==> src/rtl/gpio_bus_arbiter.sv <==
// Two-requester round-robin arbiter in front of a GPIO register block.
// Each granted access takes one ACCESS cycle on the GPIO side and one DONE
// cycle that returns ack/err/rdata to the winner, so accesses are at most
// one per three cycles with a fixed two-cycle request-to-ack latency.
module gpio_bus_arbiter #(
   parameter logic [31:0] ADDR_MAX = 32'h1C
) (
   input  logic        sysclk,
   input  logic        sysrst,
   input  logic        m0_req,
   input  logic        m0_we,
   input  logic [31:0] m0_addr,
   input  logic [31:0] m0_wdata,
   output logic        m0_ack,
   output logic        m0_err,
   output logic [31:0] m0_rdata,
   input  logic        m1_req,
   input  logic        m1_we,
   input  logic [31:0] m1_addr,
   input  logic [31:0] m1_wdata,
   output logic        m1_ack,
   output logic        m1_err,
   output logic [31:0] m1_rdata,
   output logic        gpio_we,
   output logic [31:0] gpio_addr,
   output logic [31:0] gpio_wdata,
   input  logic [31:0] gpio_rdata,
   output logic        busy,
   output logic        grant
);

   typedef enum logic [1:0] {
      IDLE   = 2'd0,
      ACCESS = 2'd1,
      DONE   = 2'd2
   } state_t;

   state_t      state;
   logic        ptr;        // requester that wins a tie
   logic        acc_we;     // latched direction of the access in flight
   logic        acc_legal;  // latched address legality of the access in flight

   logic        win_idx;
   logic        win_we;
   logic [31:0] win_addr;
   logic [31:0] win_wdata;
   logic        win_legal;
   logic        any_req;
   logic        done_err;
   logic [31:0] done_rdata;

   // Word-aligned and inside the register window
   function automatic logic addr_legal(input logic [31:0] a);
      return (a <= ADDR_MAX) && (a[1:0] == 2'b00);
   endfunction

   assign any_req = m0_req | m1_req;

   // Winner selection: a lone requester always wins, a tie goes to the pointer holder
   always_comb begin
      win_idx = ptr;
      if (m0_req && !m1_req) begin
         win_idx = 1'b0;
      end else if (m1_req && !m0_req) begin
         win_idx = 1'b1;
      end
      win_we    = win_idx ? m1_we    : m0_we;
      win_addr  = win_idx ? m1_addr  : m0_addr;
      win_wdata = win_idx ? m1_wdata : m0_wdata;
      win_legal = addr_legal(win_addr);
   end

   // Completion values for the access finishing ACCESS this cycle; only legal reads return data
   always_comb begin
      done_err   = ~acc_legal;
      done_rdata = '0;
      if (acc_legal && !acc_we) begin
         done_rdata = gpio_rdata;
      end
   end

   // Control FSM with all outputs registered; reset aborts any access in flight
   always_ff @(posedge sysclk or negedge sysrst) begin
      if (!sysrst) begin
         state      <= IDLE;
         ptr        <= 1'b0;
         grant      <= 1'b0;
         busy       <= 1'b0;
         acc_we     <= 1'b0;
         acc_legal  <= 1'b0;
         gpio_we    <= 1'b0;
         gpio_addr  <= '0;
         gpio_wdata <= '0;
         m0_ack     <= 1'b0;
         m0_err     <= 1'b0;
         m0_rdata   <= '0;
         m1_ack     <= 1'b0;
         m1_err     <= 1'b0;
         m1_rdata   <= '0;
      end else begin
         case (state)
            IDLE: begin
               if (any_req) begin
                  state      <= ACCESS;
                  busy       <= 1'b1;
                  grant      <= win_idx;
                  acc_we     <= win_we;
                  acc_legal  <= win_legal;
                  gpio_addr  <= win_addr;
                  gpio_wdata <= win_wdata;
                  gpio_we    <= win_we & win_legal;
               end
            end

            ACCESS: begin
               state   <= DONE;
               gpio_we <= 1'b0;
               if (grant) begin
                  m1_ack   <= 1'b1;
                  m1_err   <= done_err;
                  m1_rdata <= done_rdata;
               end else begin
                  m0_ack   <= 1'b1;
                  m0_err   <= done_err;
                  m0_rdata <= done_rdata;
               end
            end

            DONE: begin
               state    <= IDLE;
               busy     <= 1'b0;
               ptr      <= ~grant;
               m0_ack   <= 1'b0;
               m0_err   <= 1'b0;
               m0_rdata <= '0;
               m1_ack   <= 1'b0;
               m1_err   <= 1'b0;
               m1_rdata <= '0;
            end

            default: begin
               state   <= IDLE;
               busy    <= 1'b0;
               gpio_we <= 1'b0;
            end
         endcase
      end
   end

endmodule

==> config.mk <==
export PLATFORM = asap7
export DESIGN_NAME = gpio_bus_arbiter
export DESIGN_NICKNAME = d
export VERILOG_FILES = /design/src/rtl/gpio_bus_arbiter.sv
export SDC_FILE = /design/constraint.sdc
export NUM_CORES = 1
export LEC_CHECK = 0
export ABC_AREA = 1
export BUFFER_PORTS_ARGS = -buffer_cell BUFx2_ASAP7_75t_R
export CAP_MARGIN = 20
export CELL_PAD_IN_SITES_DETAIL_PLACEMENT = 1
export CELL_PAD_IN_SITES_GLOBAL_PLACEMENT = 1
export CORE_MARGIN = 1
export CORE_UTILIZATION = 35
export CORNER = TC
export DETAILED_ROUTE_END_ITERATION = 8
export PLACE_DENSITY = 0.79
export SYNTH_ARGS = -nofsm -noshare
export SYNTH_HDL_FRONTEND = slang
export SYNTH_SLANG_ARGS = --single-unit
export TNS_END_PERCENT = 100
==> constraint.sdc <==
# times in ps, capacitances in fF
create_clock -name sysclk -period 280 [get_ports sysclk]
set_input_delay 28 -clock sysclk [delete_from_list [all_inputs] [get_ports sysclk]]
set_output_delay 28 -clock sysclk [all_outputs]
set_load 3 [all_outputs]
==> results of run 1 <==
## report_power, final
part | total (W) | leakage, nW | internal [W] | switching (W)
logic | 0.00216 | 95.2 | 0.000975 | 0.00118
clock network | 0.000621 | 7.97 | 0.000387 | 0.000234
registers | 0.000965 | 23.0 | 0.000883 | 0.0000826
total | 0.00374 | 126 | 0.00225 | 0.00150
## timing repair
item	CTS	global route
endpoints found under the setup margin	2	82
resized for setup	0	34
gates cloned	0	4
hold endpoints to repair	144	0
hold buffers	206	0
pin swaps	2	17
setup buffers	0	10
## registers in the layout (all words and copies together) (netlist names)
name        cells
gpio_addr      32
gpio_wdata     32
m0_rdata       32
m1_rdata       32
state           2
acc_legal       1
acc_we          1
busy            1
gpio_we         1
grant           1
m0_ack          1
m0_err          1
m1_ack          1
m1_err          1
ptr             1
## routing by layer
layer  vias to the layer above  global-route usage (%)  wire length, um
M7                           -                       0                0
M2                        5587                    23.4             1280
M3                         750                    24.8             1940
M5                           0                    3.59              174
M4                         174                    5.08              450
M1                        3792                       -                -
M6                           0                       0                0
## cell usage in the layout, fill, tap and decap left out
cell and instances:
INVx2_ASAP7_75t_R 5, BUFx4_ASAP7_75t_R 3, INVx4_ASAP7_75t_R 1, AND2x2_ASAP7_75t_R 74, NAND3x1_ASAP7_75t_R 10, NOR2x1_ASAP7_75t_R 35, INVx1_ASAP7_75t_R 181, AND3x1_ASAP7_75t_R 33
OA21x2_ASAP7_75t_R 36, BUFx8_ASAP7_75t_R 3, NOR2x2_ASAP7_75t_R 2, NAND3x2_ASAP7_75t_R 7, NAND2x2_ASAP7_75t_R 2, DFFASRHQNx1_ASAP7_75t_R 140, INVx3_ASAP7_75t_R 3, AOI21x1_ASAP7_75t_R 2
BUFx2_ASAP7_75t_R 507, BUFx5_ASAP7_75t_R 1, BUFx12f_ASAP7_75t_R 4, TIEHIx1_ASAP7_75t_R 140, AO21x1_ASAP7_75t_R 169, BUFx6f_ASAP7_75t_R 19, AO32x1_ASAP7_75t_R 4, OR3x1_ASAP7_75t_R 1
AO21x2_ASAP7_75t_R 1, NOR3x1_ASAP7_75t_R 1, OAI21x1_ASAP7_75t_R 44, BUFx3_ASAP7_75t_R 43, NAND2x1_ASAP7_75t_R 30, BUFx10_ASAP7_75t_R 22
## worst reg2reg max path: stages (launching register included)
cell and delay, ps:
DFFASRHQNx1_ASAP7_75t_R 61, BUFx3_ASAP7_75t_R 24, AOI21x1_ASAP7_75t_R 26, BUFx6f_ASAP7_75t_R 29
BUFx12f_ASAP7_75t_R 22, OAI21x1_ASAP7_75t_R 11, NAND2x1_ASAP7_75t_R 20, NAND2x1_ASAP7_75t_R 14
NOR2x1_ASAP7_75t_R 15, NAND2x1_ASAP7_75t_R 12, NOR2x1_ASAP7_75t_R 14, NAND2x1_ASAP7_75t_R 16
AOI21x1_ASAP7_75t_R 16
## logic make-up after synthesis
logic type             after synthesis  synth area share [%]
buffers and inverters              238                  11.4
and+or+nand+nor                    195                  17.1
AOI/OAI and AO/OA                  256                  22.5
DFF                                140                  49.0
other                                1                0.0404
## path summary, 6_finish.rpt
path                               startpoint                         to  slack, ps  depth (start not counted)
min reg2reg                m0_err$_DFFE_PN0P_         m0_err$_DFFE_PN0P_         68                          2
max                           ptr$_DFFE_PN0P_      acc_legal$_DFFE_PN0P_        -17                         12
min                               m0_addr[31]  gpio_addr[31]$_DFFE_PN0P_          4                          5
max reg2reg                   ptr$_DFFE_PN0P_      acc_legal$_DFFE_PN0P_        -17                         12
min in group asynchronous              sysrst   m0_rdata[15]$_DFFE_PN0P_          7                          4
max in group asynchronous              sysrst   m1_rdata[31]$_DFFE_PN0P_        200                          4
## final cells by class
class	count	area (sq um)
inverter	188	8.35
sequential	140	53.1
fill	2297	138
clock buffer	29	5.34
multi-input combinational	451	43.9
tie	140	6.12
timing repair buffer	573	44.6
clock inverter	2	0.160
tap	128	3.73
## through the flow
stage	hold slack [ps]	util (%)	cell area, sq um	setup TNS (ps)
after floorplan	6.84	-	115	-0.208
after CTS	0.290	53.5	162	0
after global routing	-0.479	54.5	165	-299
after global placement	46.2	46.7	142	0
final	3.76	54.5	165	-118
after detailed placement	46.3	46.7	142	0
==> run summary, run 1 <==
Clock tree synthesis selected as its root buffer the cell BUFx4_ASAP7_75t_R. The library cell with the largest summed area after synthesis is DFFASRHQNx1_ASAP7_75t_R. The placeable core region came out at 303 sq um. The maximum resistive drop on vdd came out at 6300 uV.

The worst setup path is captured at a flip-flop. The total global routing track utilization came out at 11.7%. The post-synthesis instance area is 108 sq um. The worst setup path is launched from a flip-flop. The wire length of the first global-routing pass is 5630 um. The clock transition time at the flip-flop clock pins of the worst setup and hold paths is 16 ps.

Routability-driven placement finished with a final weighted congestion of 0.554. The post-route netlist has 48.1% of its cells at a drive strength greater than 1. The number of CTS-inserted buffers came out at 17.

The length of the first detailed-routing pass in iterations came out at 4. The H-tree was split into 4 levels. Before CTS, the worst setup slack after placement is 2.32 ps.

The quantity of I/O buffers inserted on ports is 300. The transition time at the pin with the least slew margin came out at 162 ps. The count of state elements after synthesis is 140.

Setup repair after global routing could not meet its margin everywhere. The cell family with the largest share of critical-path delay is simple AND/OR/NAND/NOR gates. In the routed layout, each cell is associated on average with a via count of 6.24. Based on the critical path, the design can be clocked at up to 3.37 GHz. Overall power consumption after layout is estimated at 0.00374 W.

The power per cell area came out at 22,600 nW/um^2. The final count of pins violating max slew came to 0. Dividing the synthesized area by the synthesized cell count gives 0.131 sq um.

The async set-reset flop share out of synthesis is 100%. The distinct cell type count after synthesis is 23. After detailed routing, the number of remaining DRC violations is 0.

The placement row count came out at 64. The class of the tightest hold or removal check is in2reg. The clock latency on the worst-skew pair is 84 ps. The number of buffers and inverters on the critical path is 3. The count of warnings emitted by yosys is 1. The run finished, with violations left. The area enclosed by the die boundary is 384 sq um. In this design, the critical path's most frequently occurring cell is NAND2x1_ASAP7_75t_R.

The buffer depth of the longest clock path is 2. The number of placed instances, taps included is 1,400. The hold violation count in the final report came out at 0. Synthesis handed over a netlist of 830 instances.

The detailed placer's ending HPWL came out at 2370 um. The area growth from synthesis to final layout is 52.6%. The die width is 19.6 um. The iteration-0 DRC count of the detailed router came out at 197. The smallest clock period supported by the final layout is computed as 297 ps. The number of inserted diodes came out at 0.

By instance count, the leading cell after synthesis is INVx1_ASAP7_75t_R. The worst-case headroom to the max-slew limit came out at 49.4%. The total number of nets in the final design came out at 1,677. The clock arrives with 5.78 ps of skew. By startpoint and endpoint, the worst setup path is classified as reg2reg. The sink count of the clock tree is 140.

The post-route clock period utilization is 106%. The share of Yosys cell area claimed by the top area cell type is 49.0%. The slowest stage cell on the critical path is DFFASRHQNx1_ASAP7_75t_R. The vias after detailed routing is 10,300. Yosys attributes the largest share of cell area to DFFASRHQNx1_ASAP7_75t_R (49%), AO21x1_ASAP7_75t_R (14%), INVx1_ASAP7_75t_R (7.5%). The final non-filler cell total is 1,651. Entering global routing, the biggest net connects 45 pins. During I/O placement, the number of pins put on the boundary was 301. The total overflow left after global routing is 0. The tool flagged a number of max-cap violations equal to 0. The final routed wirelength across all metal layers is 3850 um. For this design the static power due to leakage is 126 nW. The largest single stage delay on the critical path is 61 ps. The peak fanout along the critical path is 10.

The slack of the critical path came out at -17.0 ps. The final setup violation count is 28. The CTS tree is done.

The detail-routed net length per standard cell is 2.33 um. The most instantiated flip-flop cell in the synthesis netlist is DFFASRHQNx1_ASAP7_75t_R. Walking the worst path, the cells encountered are BUFx3 -> AOI21x1 -> BUFx6f -> BUFx12f -> OAI21x1 -> NAND2x1 -> NAND2x1 -> NOR2x1 -> NAND2x1 -> NOR2x1 -> NAND2x1 -> AOI21x1. The sequential-to-total area share from yosys stat came out at 49.0%.

Once the floorplan was initialized, standard cells occupied 35.7% of the core. Data on the critical path arrives at its endpoint at 364 ps. The via count of the first global-routing pass came out at 10,300.

In the synthesized netlist, the cells that appear most often are INVx1_ASAP7_75t_R (185), AO21x1_ASAP7_75t_R (170), DFFASRHQNx1_ASAP7_75t_R (140). The number of nets with antenna violations after routing is 0. The vertical die dimension came out at 19.6 um. At the worst endpoint, the required time is 347 ps.

The checks that failed: negative setup slack.
(Power assumes the default switching activity.)
==> run 2, diff against run 1 <==
CORE_UTILIZATION = 39   (was 35)
PLACE_DENSITY = 0.83   (was 0.79)
clock period = 331 ps   (was 280 ps; I/O delays follow)
==> run 2 against run 1 <==
Compared with the run above: the flow now finishes without violations; via count shrank 3.2%; maximum frequency shrank 4.5%; first-iteration DRC count is 12% higher; hold slack worse by 0.99 ps; utilization grew 2.8 points; worst setup slack improved by 37 ps.
==> run summary, run 2 (synthesis gave the netlist of run 1 again) <==
The detailed placer's ending HPWL was 2270 um (-4.5%). The total number of nets in the final design was 1,609 (-4.1%). The H-tree depth was 4 (unchanged).

The hold path depth is 6 (+1). The global-route congestion overflow total came out at 0 (unchanged). Walking the worst path, the cells encountered are AOI21x1 -> NOR2x2 -> INVx3 -> BUFx4f -> AO21x1 -> AO21x1 -> BUFx2 -> OA21x2. STA classifies the critical path endpoint as a flip-flop. The post-route minimum period is 311 ps (+14.1 ps). The area enclosed by the die boundary is 348 sq um (-9.2%). The hold violation count in the final report came to 0 (unchanged). The most common cell after layout, fill and taps aside is BUFx2_ASAP7_75t_R.

The weighted congestion reported at the end of routability-driven placement is 0.538 (-2.8%). The arrival time of data at the critical path endpoint came out at 376 ps (+12 ps). The data required time of the critical path came to 395 ps (+49 ps). The starting utilization of the core area is 39.5% (+3.8 points). The fill cell total of the finished layout came out at 2,157 (-6.1%). The final design area excluding fillers came out at 157 sq um (-5.0%).

The vertical die dimension came to 18.7 um (-4.7%). The quantity of I/O buffers inserted on ports came to 300 (unchanged). The I/O pin count came out at 301 (unchanged). The detailed-routed wire length on M3 was 1780 um (-8.1%). The number of inserted diodes came out at 0 (unchanged). The share of cells above drive strength 1 is 44.9% (-3.2 points). The detail-routed net length per standard cell came to 2.26 um (-3.0%). Compared with the post-synthesis result, the final layout area differs by 45.1%.

STA classifies the critical path startpoint as a flip-flop. The register-to-register setup slack came out at 20 ps (+37 ps). The final core area utilization came out at 57.4% (+2.8 points).

The maximum resistive drop on vdd came to 7850 uV (+24%). The number of vias per cell after detailed routing came to 6.32 (+1.3%). The die width is 18.7 um (-4.7%).

The post-route clock period utilization came out at 94.0% (-12 points). The wire length on M2 is 1170 um (-9.2%). Setup repair after global routing left no endpoint under its margin. The top cell types in the final layout, fill and taps aside, are BUFx2_ASAP7_75t_R (483), INVx1_ASAP7_75t_R (184), AO21x1_ASAP7_75t_R (169), DFFASRHQNx1_ASAP7_75t_R (140), TIEHIx1_ASAP7_75t_R (140). The buffer depth of the longest clock path is 2 (unchanged). The final setup violation count is 0 (-100%). The length of the first detailed-routing pass in iterations came out at 4 (unchanged). The stage delay of the slowest cell on the critical path is 71 ps (+10 ps).

The worst-case reg-to-reg path depth came to 8 (-4). The power per cell area came to 19,100 nW/um^2 (-16%). The run finished with clean final reports. The transition time at the pin with the least slew margin came out at 265 ps (+103 ps). The final routed wirelength across all metal layers is 3570 um (-7.3%).

The wire length of the first global-routing pass came out at 5350 um (-5.0%). The top achievable clock speed is 3.21 GHz (-4.5%). The total setup buffers inserted after CTS came out at 0 (unchanged). The placed cell area came out at 139 sq um (-2.2%).

The number of nets with antenna violations after routing is 0 (unchanged). The via count of the first global-routing pass is 9,894 (-4.1%). The DRC violation count after routing came out at 0 (unchanged). The total power draw came to 0.00299 W (-20%). The total global routing track utilization came out at 12.3% (+0.64 points).

The clock transition time at the flip-flop clock pins of the worst setup and hold paths came out at 17 ps (about the same). The startpoint identified for the worst hold timing path is m1_addr[23]. The total negative slack for setup checks came out at 0 ps (+118 ps). The iteration-0 DRC count of the detailed router is 221 (+12%).

The worst register-to-register path begins at ptr$_DFFE_PN0P_. The path with the worst hold slack has its endpoint at gpio_addr[23]$_DFFE_PN0P_. The peak fanout along the critical path came to 23 (+13). The clock latency on the worst-skew pair came out at 84 ps (about the same). The tree is rooted in a BUFx4_ASAP7_75t_R.

The placement row count is 61 (-4.7%). The path type of the worst setup path is reg2reg. The sink count of the clock tree is 140 (unchanged).

The vias after detailed routing is 9,976 (-3.2%). The placeable core region came out at 274 sq um (-9.7%). The number of CTS-inserted buffers is 17 (unchanged). The worst hold margin came out at 2.77 ps (-0.991 ps). The worst register-to-register path ends at gpio_wdata[13]$_DFFE_PN0P_.

The setup skew after layout came out at 4.91 ps (-0.865 ps). The worst-case headroom to the max-slew limit is 17.1% (-32 points). The slowest stage of the critical path is the DFFASRHQNx1_ASAP7_75t_R cell.

The final count of pins violating max slew came out at 0 (unchanged). The cell repeated most along the worst path is AO21x1_ASAP7_75t_R. The class of the tightest hold or removal check is in2reg.

The wire length on M4 is 421 um (-6.4%). TritonCTS built the clock tree. The max-cap violation count is 0 (unchanged).

The static leakage came to 116 nW (-7.8%). The pin count of the biggest net entering global routing came to 55 (+22%).
run 2: cell count changes in the layout (fill, tap and decap cells not counted), moves of 3 or more:
cell                 previous run  this run
BUFx3_ASAP7_75t_R              43         9
BUFx2_ASAP7_75t_R             507       483
BUFx6f_ASAP7_75t_R             19        11
NAND3x1_ASAP7_75t_R            10        17
NAND3x2_ASAP7_75t_R             7         0
BUFx12f_ASAP7_75t_R             4         0
BUFx8_ASAP7_75t_R               3         0
INVx1_ASAP7_75t_R             181       184
INVx2_ASAP7_75t_R               5         2
INVx4_ASAP7_75t_R               1         4
INVx5_ASAP7_75t_R               0         3
run 2: area by class of cell:
| type | instances | area (sq um) | area share [%] |
|---|---|---|---|
| tie | 140 | 6.12 | 3.90 |
| inverter | 188 | 8.31 | 5.29 |
| sequential | 140 | 53.1 | 33.8 |
| timing repair buffer | 505 | 38.0 | 24.2 |
| tap | 122 | 3.56 | 2.26 |
| clock inverter | 11 | 1.20 | 0.761 |
| clock buffer | 21 | 4.05 | 2.58 |
| multi-input combinational | 451 | 42.9 | 27.3 |
run 2: worst max-delay path by stage:
stage,depth (start not counted),start,end
3_3_place_gp,7,ptr$_DFFE_PN0P_,gpio_addr[3]$_DFFE_PN0P_
6_report,8,ptr$_DFFE_PN0P_,gpio_wdata[13]$_DFFE_PN0P_
2_1_floorplan,12,ptr$_DFFE_PN0P_,gpio_we$_DFFE_PN0P_
4_1_cts,8,ptr$_DFFE_PN0P_,gpio_addr[3]$_DFFE_PN0P_
5_1_grt,8,ptr$_DFFE_PN0P_,gpio_wdata[13]$_DFFE_PN0P_
3_5_place_dp,7,ptr$_DFFE_PN0P_,gpio_wdata[30]$_DFFE_PN0P_
run 2: layer usage:
metal  global-route usage (%)  vias to the layer above  share of wire, %
M4                       5.02                      181                12
M6                          0                        4                 0
M7                          0                        -                 0
M1                          -                     3664                 -
M2                       25.2                     5381                33
M5                       4.43                        4               5.5
M3                       25.8                      742                50
run 2: where the power goes:
group          total, W  internal, W  switching, W
combinational   0.00169     0.000737      0.000955
sequential     0.000818     0.000746     0.0000711
clock          0.000484     0.000268      0.000216
total           0.00299      0.00175       0.00124
run 2: through the flow:
step	setup WS (ps)	instances
global placement	36.5	1363
floorplan	31.0	969
finish	19.9	1578
detailed placement	34.7	1363
global route	12.1	1578
CTS	13.6	1555
run 2: what timing repair did:
| action | in CTS | in global routing |
|---|---|---|
| gates resized for setup | 0 | 2 |
| hold endpoints to repair | 169 | 32 |
| endpoints found under the setup margin | 0 | 19 |
| hold buffers | 160 | 23 |
run 2: critical path, delay by kind of cell (launching register included):
kind / cells / cell delay (ps)
AO/OA/AOI/OAI: 4 / 96
AND/OR/NAND/NOR: 1 / 19
buffers and inverters: 3 / 94
flip-flops: 1 / 71
==> run 3, diff against run 2 <==
BUFFER_PORTS_ARGS = default   (was -buffer_cell BUFx2_ASAP7_75t_R)
CORE_UTILIZATION = 48   (was 39)
DONT_BUFFER_PORTS = 1   (was default)
PLACE_DENSITY = 0.82   (was 0.83)
==> run 3 against run 2 <==
Compared with the run above: maximum frequency is 4.6% lower; total power is 4.2% lower; critical path type unchanged; utilization is 6.6 points higher; largest cell class unchanged; die area is 17% lower; register-to-register slack worse by 15 ps; largest power group unchanged.
==> run summary, run 3 (synthesis gave the netlist of run 1 again) <==
The flow ran to the end, and the final reports show no timing, DRC or antenna violations. STA classifies the critical path startpoint as a flip-flop. The peak fanout along the critical path is 25 (+8.7%). The final setup violation count came to 0 (unchanged). The worst-case headroom to the max-slew limit is 23.9% (+6.8 points). In the layout the commonest cells are BUFx2_ASAP7_75t_R (292), INVx1_ASAP7_75t_R (184), AO21x1_ASAP7_75t_R (169), DFFASRHQNx1_ASAP7_75t_R (140), TIEHIx1_ASAP7_75t_R (140). The number of CTS-inserted buffers came out at 17 (unchanged). The power per cell area came out at 20,200 nW/um^2 (+5.9%). Broken down by cell family, the worst path's largest delay share belongs to buffers and inverters. The final core area utilization came out at 64.0% (+6.6 points).

The final routed wirelength across all metal layers is 3310 um (-7.3%). The M2 track demand over resource is 24.9% (-0.29 points). The maximum resistive drop on vdd is 6070 uV (-23%). The weighted congestion reported at the end of routability-driven placement came to 0.563 (+4.5%).

The total global routing track utilization is 13.0% (+0.72 points). The max-cap violation count came out at 0 (unchanged). The setup skew after layout is 4.80 ps (-0.116 ps). The clock transition time at the flip-flop clock pins of the worst setup and hold paths came out at 17 ps (about the same). The top achievable clock speed is 3.07 GHz (-4.6%). The static leakage is 102 nW (-13%). The number of vias per cell after detailed routing came out at 6.72 (+6.3%).

The total number of nets in the final design came out at 1,416 (-12%). The post-route clock period utilization came out at 98.5% (+4.5 points). The detail-routed net length per standard cell is 2.41 um (+6.6%). The transition time at the pin with the least slew margin came out at 244 ps (-21.9 ps). The stage delay of the slowest cell on the critical path came to 71 ps (about the same). The vertical die dimension came out at 17.0 um (-8.8%). The via count of the first global-routing pass came out at 8,832 (-11%). The type of destination of the critical path is a flip-flop. The quantity of I/O buffers inserted on ports is 0 (-100%). The number of inserted diodes is 0 (unchanged). The pin count of the biggest net entering global routing was 113 (+110%). The clock latency on the worst-skew pair came out at 83 ps (-2 ps).

CTS placed an instance of BUFx4_ASAP7_75t_R at the clock tree root. The number of buffers and inverters on the critical path came out at 4 (+1). The endpoint of the worst hold path is gpio_addr[27]$_DFFE_PN0P_.

The final non-filler cell total was 1,373 (-13%). The global routing M3 resource utilization came out at 27.9% (+2.1 points). The number of placed instances, taps included was 1,050 (-23%). The hold path depth came out at 6 (unchanged).

The largest individual stage delay along the critical path comes from the cell DFFASRHQNx1_ASAP7_75t_R. The DRC violation count after routing came out at 0 (unchanged). The data required time of the critical path came out at 395 ps (about the same). In this run the critical register-to-register path is launched from ptr$_DFFE_PN0P_. The hold violation count in the final report is 0 (unchanged).

The setup path with the least slack is of type reg2reg. The worst-case reg-to-reg path depth came out at 9 (+1). TritonCTS built the clock tree. The global-route congestion overflow total came to 0 (unchanged). The detailed placer's ending HPWL is 1950 um (-14%).

The class of the tightest hold or removal check is in2reg. The library cell used most frequently in the layout, excluding fill and tap cells, is BUFx2_ASAP7_75t_R. The endpoint identified for the worst register-to-register timing path is gpio_wdata[11]$_DFFE_PN0P_. The iteration-0 DRC count of the detailed router is 169 (-24%). The length of the first detailed-routing pass in iterations came out at 4 (unchanged).

The wire length of the first global-routing pass came out at 4730 um (-12%). The placement row count was 55 (-9.8%). The share of cells above drive strength 1 came out at 36.5% (-8.4 points).

The register-to-register setup slack is 5 ps (-15 ps). The layer flagged by global routing as most heavily used is M3. The placeable core region came out at 222 sq um (-19%). The I/O pin count came out at 301 (unchanged). The M4 global-route usage came to 6.07% (+1.1 points).

The buffer depth of the longest clock path came out at 2 (unchanged). The die width is 17.0 um (-8.8%). The H-tree depth is 4 (unchanged).

The starting utilization of the core area came out at 48.8% (+9.2 points). The sink count of the clock tree was 140 (unchanged). Walking the worst path, the cells encountered are AOI21x1 -> NOR2x2 -> INVx3 -> BUFx4f -> AO21x1 -> AO21x1 -> BUFx2 -> BUFx2 -> OA21x2. The post-route minimum period is 326 ps (+15.0 ps). The area growth from synthesis to layout is 31.3%. The area enclosed by the die boundary is 290 sq um (-17%). The arrival time of data at the critical path endpoint was 390 ps (+14 ps).

The final count of pins violating max slew is 0 (unchanged). The startpoint identified for the worst hold timing path is m1_addr[27]. The number of nets with antenna violations after routing is 0 (unchanged). The cell count along the critical path is 9 (+1).

The vias after detailed routing is 9,225 (-7.5%).
==> run 3: cell count changes in the layout (fill, tap and decap cells not counted), moves of 3 or more <==
| cell | previous run | this run |
|---|---|---|
| BUFx2_ASAP7_75t_R | 483 | 292 |
| BUFx3_ASAP7_75t_R | 9 | 13 |
| BUFx6f_ASAP7_75t_R | 11 | 7 |
| BUFx10_ASAP7_75t_R | 20 | 17 |
==> run 3: repair_timing <==
item	4_1_cts	5_1_grt
setup buffers	0	0
hold buffers	218	73
setup endpoints to repair	0	23
hold endpoints to repair	270	58
==> run 3: final cells by class <==
type,count,area (sq um)
Sequential cell,140,53.1
Tap cell,110,3.21
Fill cell,1788,79.9
Inverter,188,8.31
Multi-Input combinational cell,451,42.9
Clock inverter,12,1.28
Clock buffer,20,3.72
Timing Repair Buffer,312,23.6
Tie cell,140,6.12
==> run 3: worst max path at each step <==
stage / from / end / slack [ps]
after floorplan: ptr$_DFFE_PN0P_ / gpio_we$_DFFE_PN0P_ / 31
after global placement: ptr$_DFFE_PN0P_ / gpio_wdata[30]$_DFFE_PN0P_ / 36
after detailed placement: ptr$_DFFE_PN0P_ / gpio_wdata[30]$_DFFE_PN0P_ / 30
after CTS: ptr$_DFFE_PN0P_ / gpio_wdata[30]$_DFFE_PN0P_ / 10
after global routing: ptr$_DFFE_PN0P_ / gpio_wdata[11]$_DFFE_PN0P_ / -2
final: ptr$_DFFE_PN0P_ / gpio_wdata[11]$_DFFE_PN0P_ / 5
==> run 3: layer usage <==
layer	vias up	part of all wire, %	wire, um
M1	3278	-	-
M3	754	50	1670
M4	216	13	427
M5	2	6.8	226
M6	0	0	0
M2	4975	30	983
M7	-	0	0
==> run 3: worst register-to-register path, stage by stage (launching register included) <==
cell and delay (ps):
DFFASRHQNx1_ASAP7_75t_R 71, AOI21x1_ASAP7_75t_R 32, NOR2x2_ASAP7_75t_R 19, INVx3_ASAP7_75t_R 32
BUFx4f_ASAP7_75t_R 46, AO21x1_ASAP7_75t_R 31, AO21x1_ASAP7_75t_R 18, BUFx2_ASAP7_75t_R 19
BUFx2_ASAP7_75t_R 17, OA21x2_ASAP7_75t_R 23
==> run 3: through the flow <==
stage	total power [W]	cell area, sq um	hold slack (ps)	setup TNS, ps	setup slack, ps
after floorplan	0.00200	114	11.9	0	31.0
after global placement	0.00213	116	14.8	0	35.7
after detailed placement	0.00214	116	14.5	0	30.4
after CTS	0.00280	137	-25.9	0	10.3
after global routing	0.00296	142	-0.662	-2.19	-1.82
final	0.00287	142	2.81	0	4.90
==> run 3: power by group <==
part / switching [W] / internal (W) / total (W) / leakage (nW)
clock network: 0.000217 / 0.000247 / 0.000464 / 6.74
registers: 0.0000748 / 0.000747 / 0.000821 / 23.0
logic: 0.000926 / 0.000658 / 0.00158 / 71.9
total: 0.00122 / 0.00165 / 0.00287 / 102
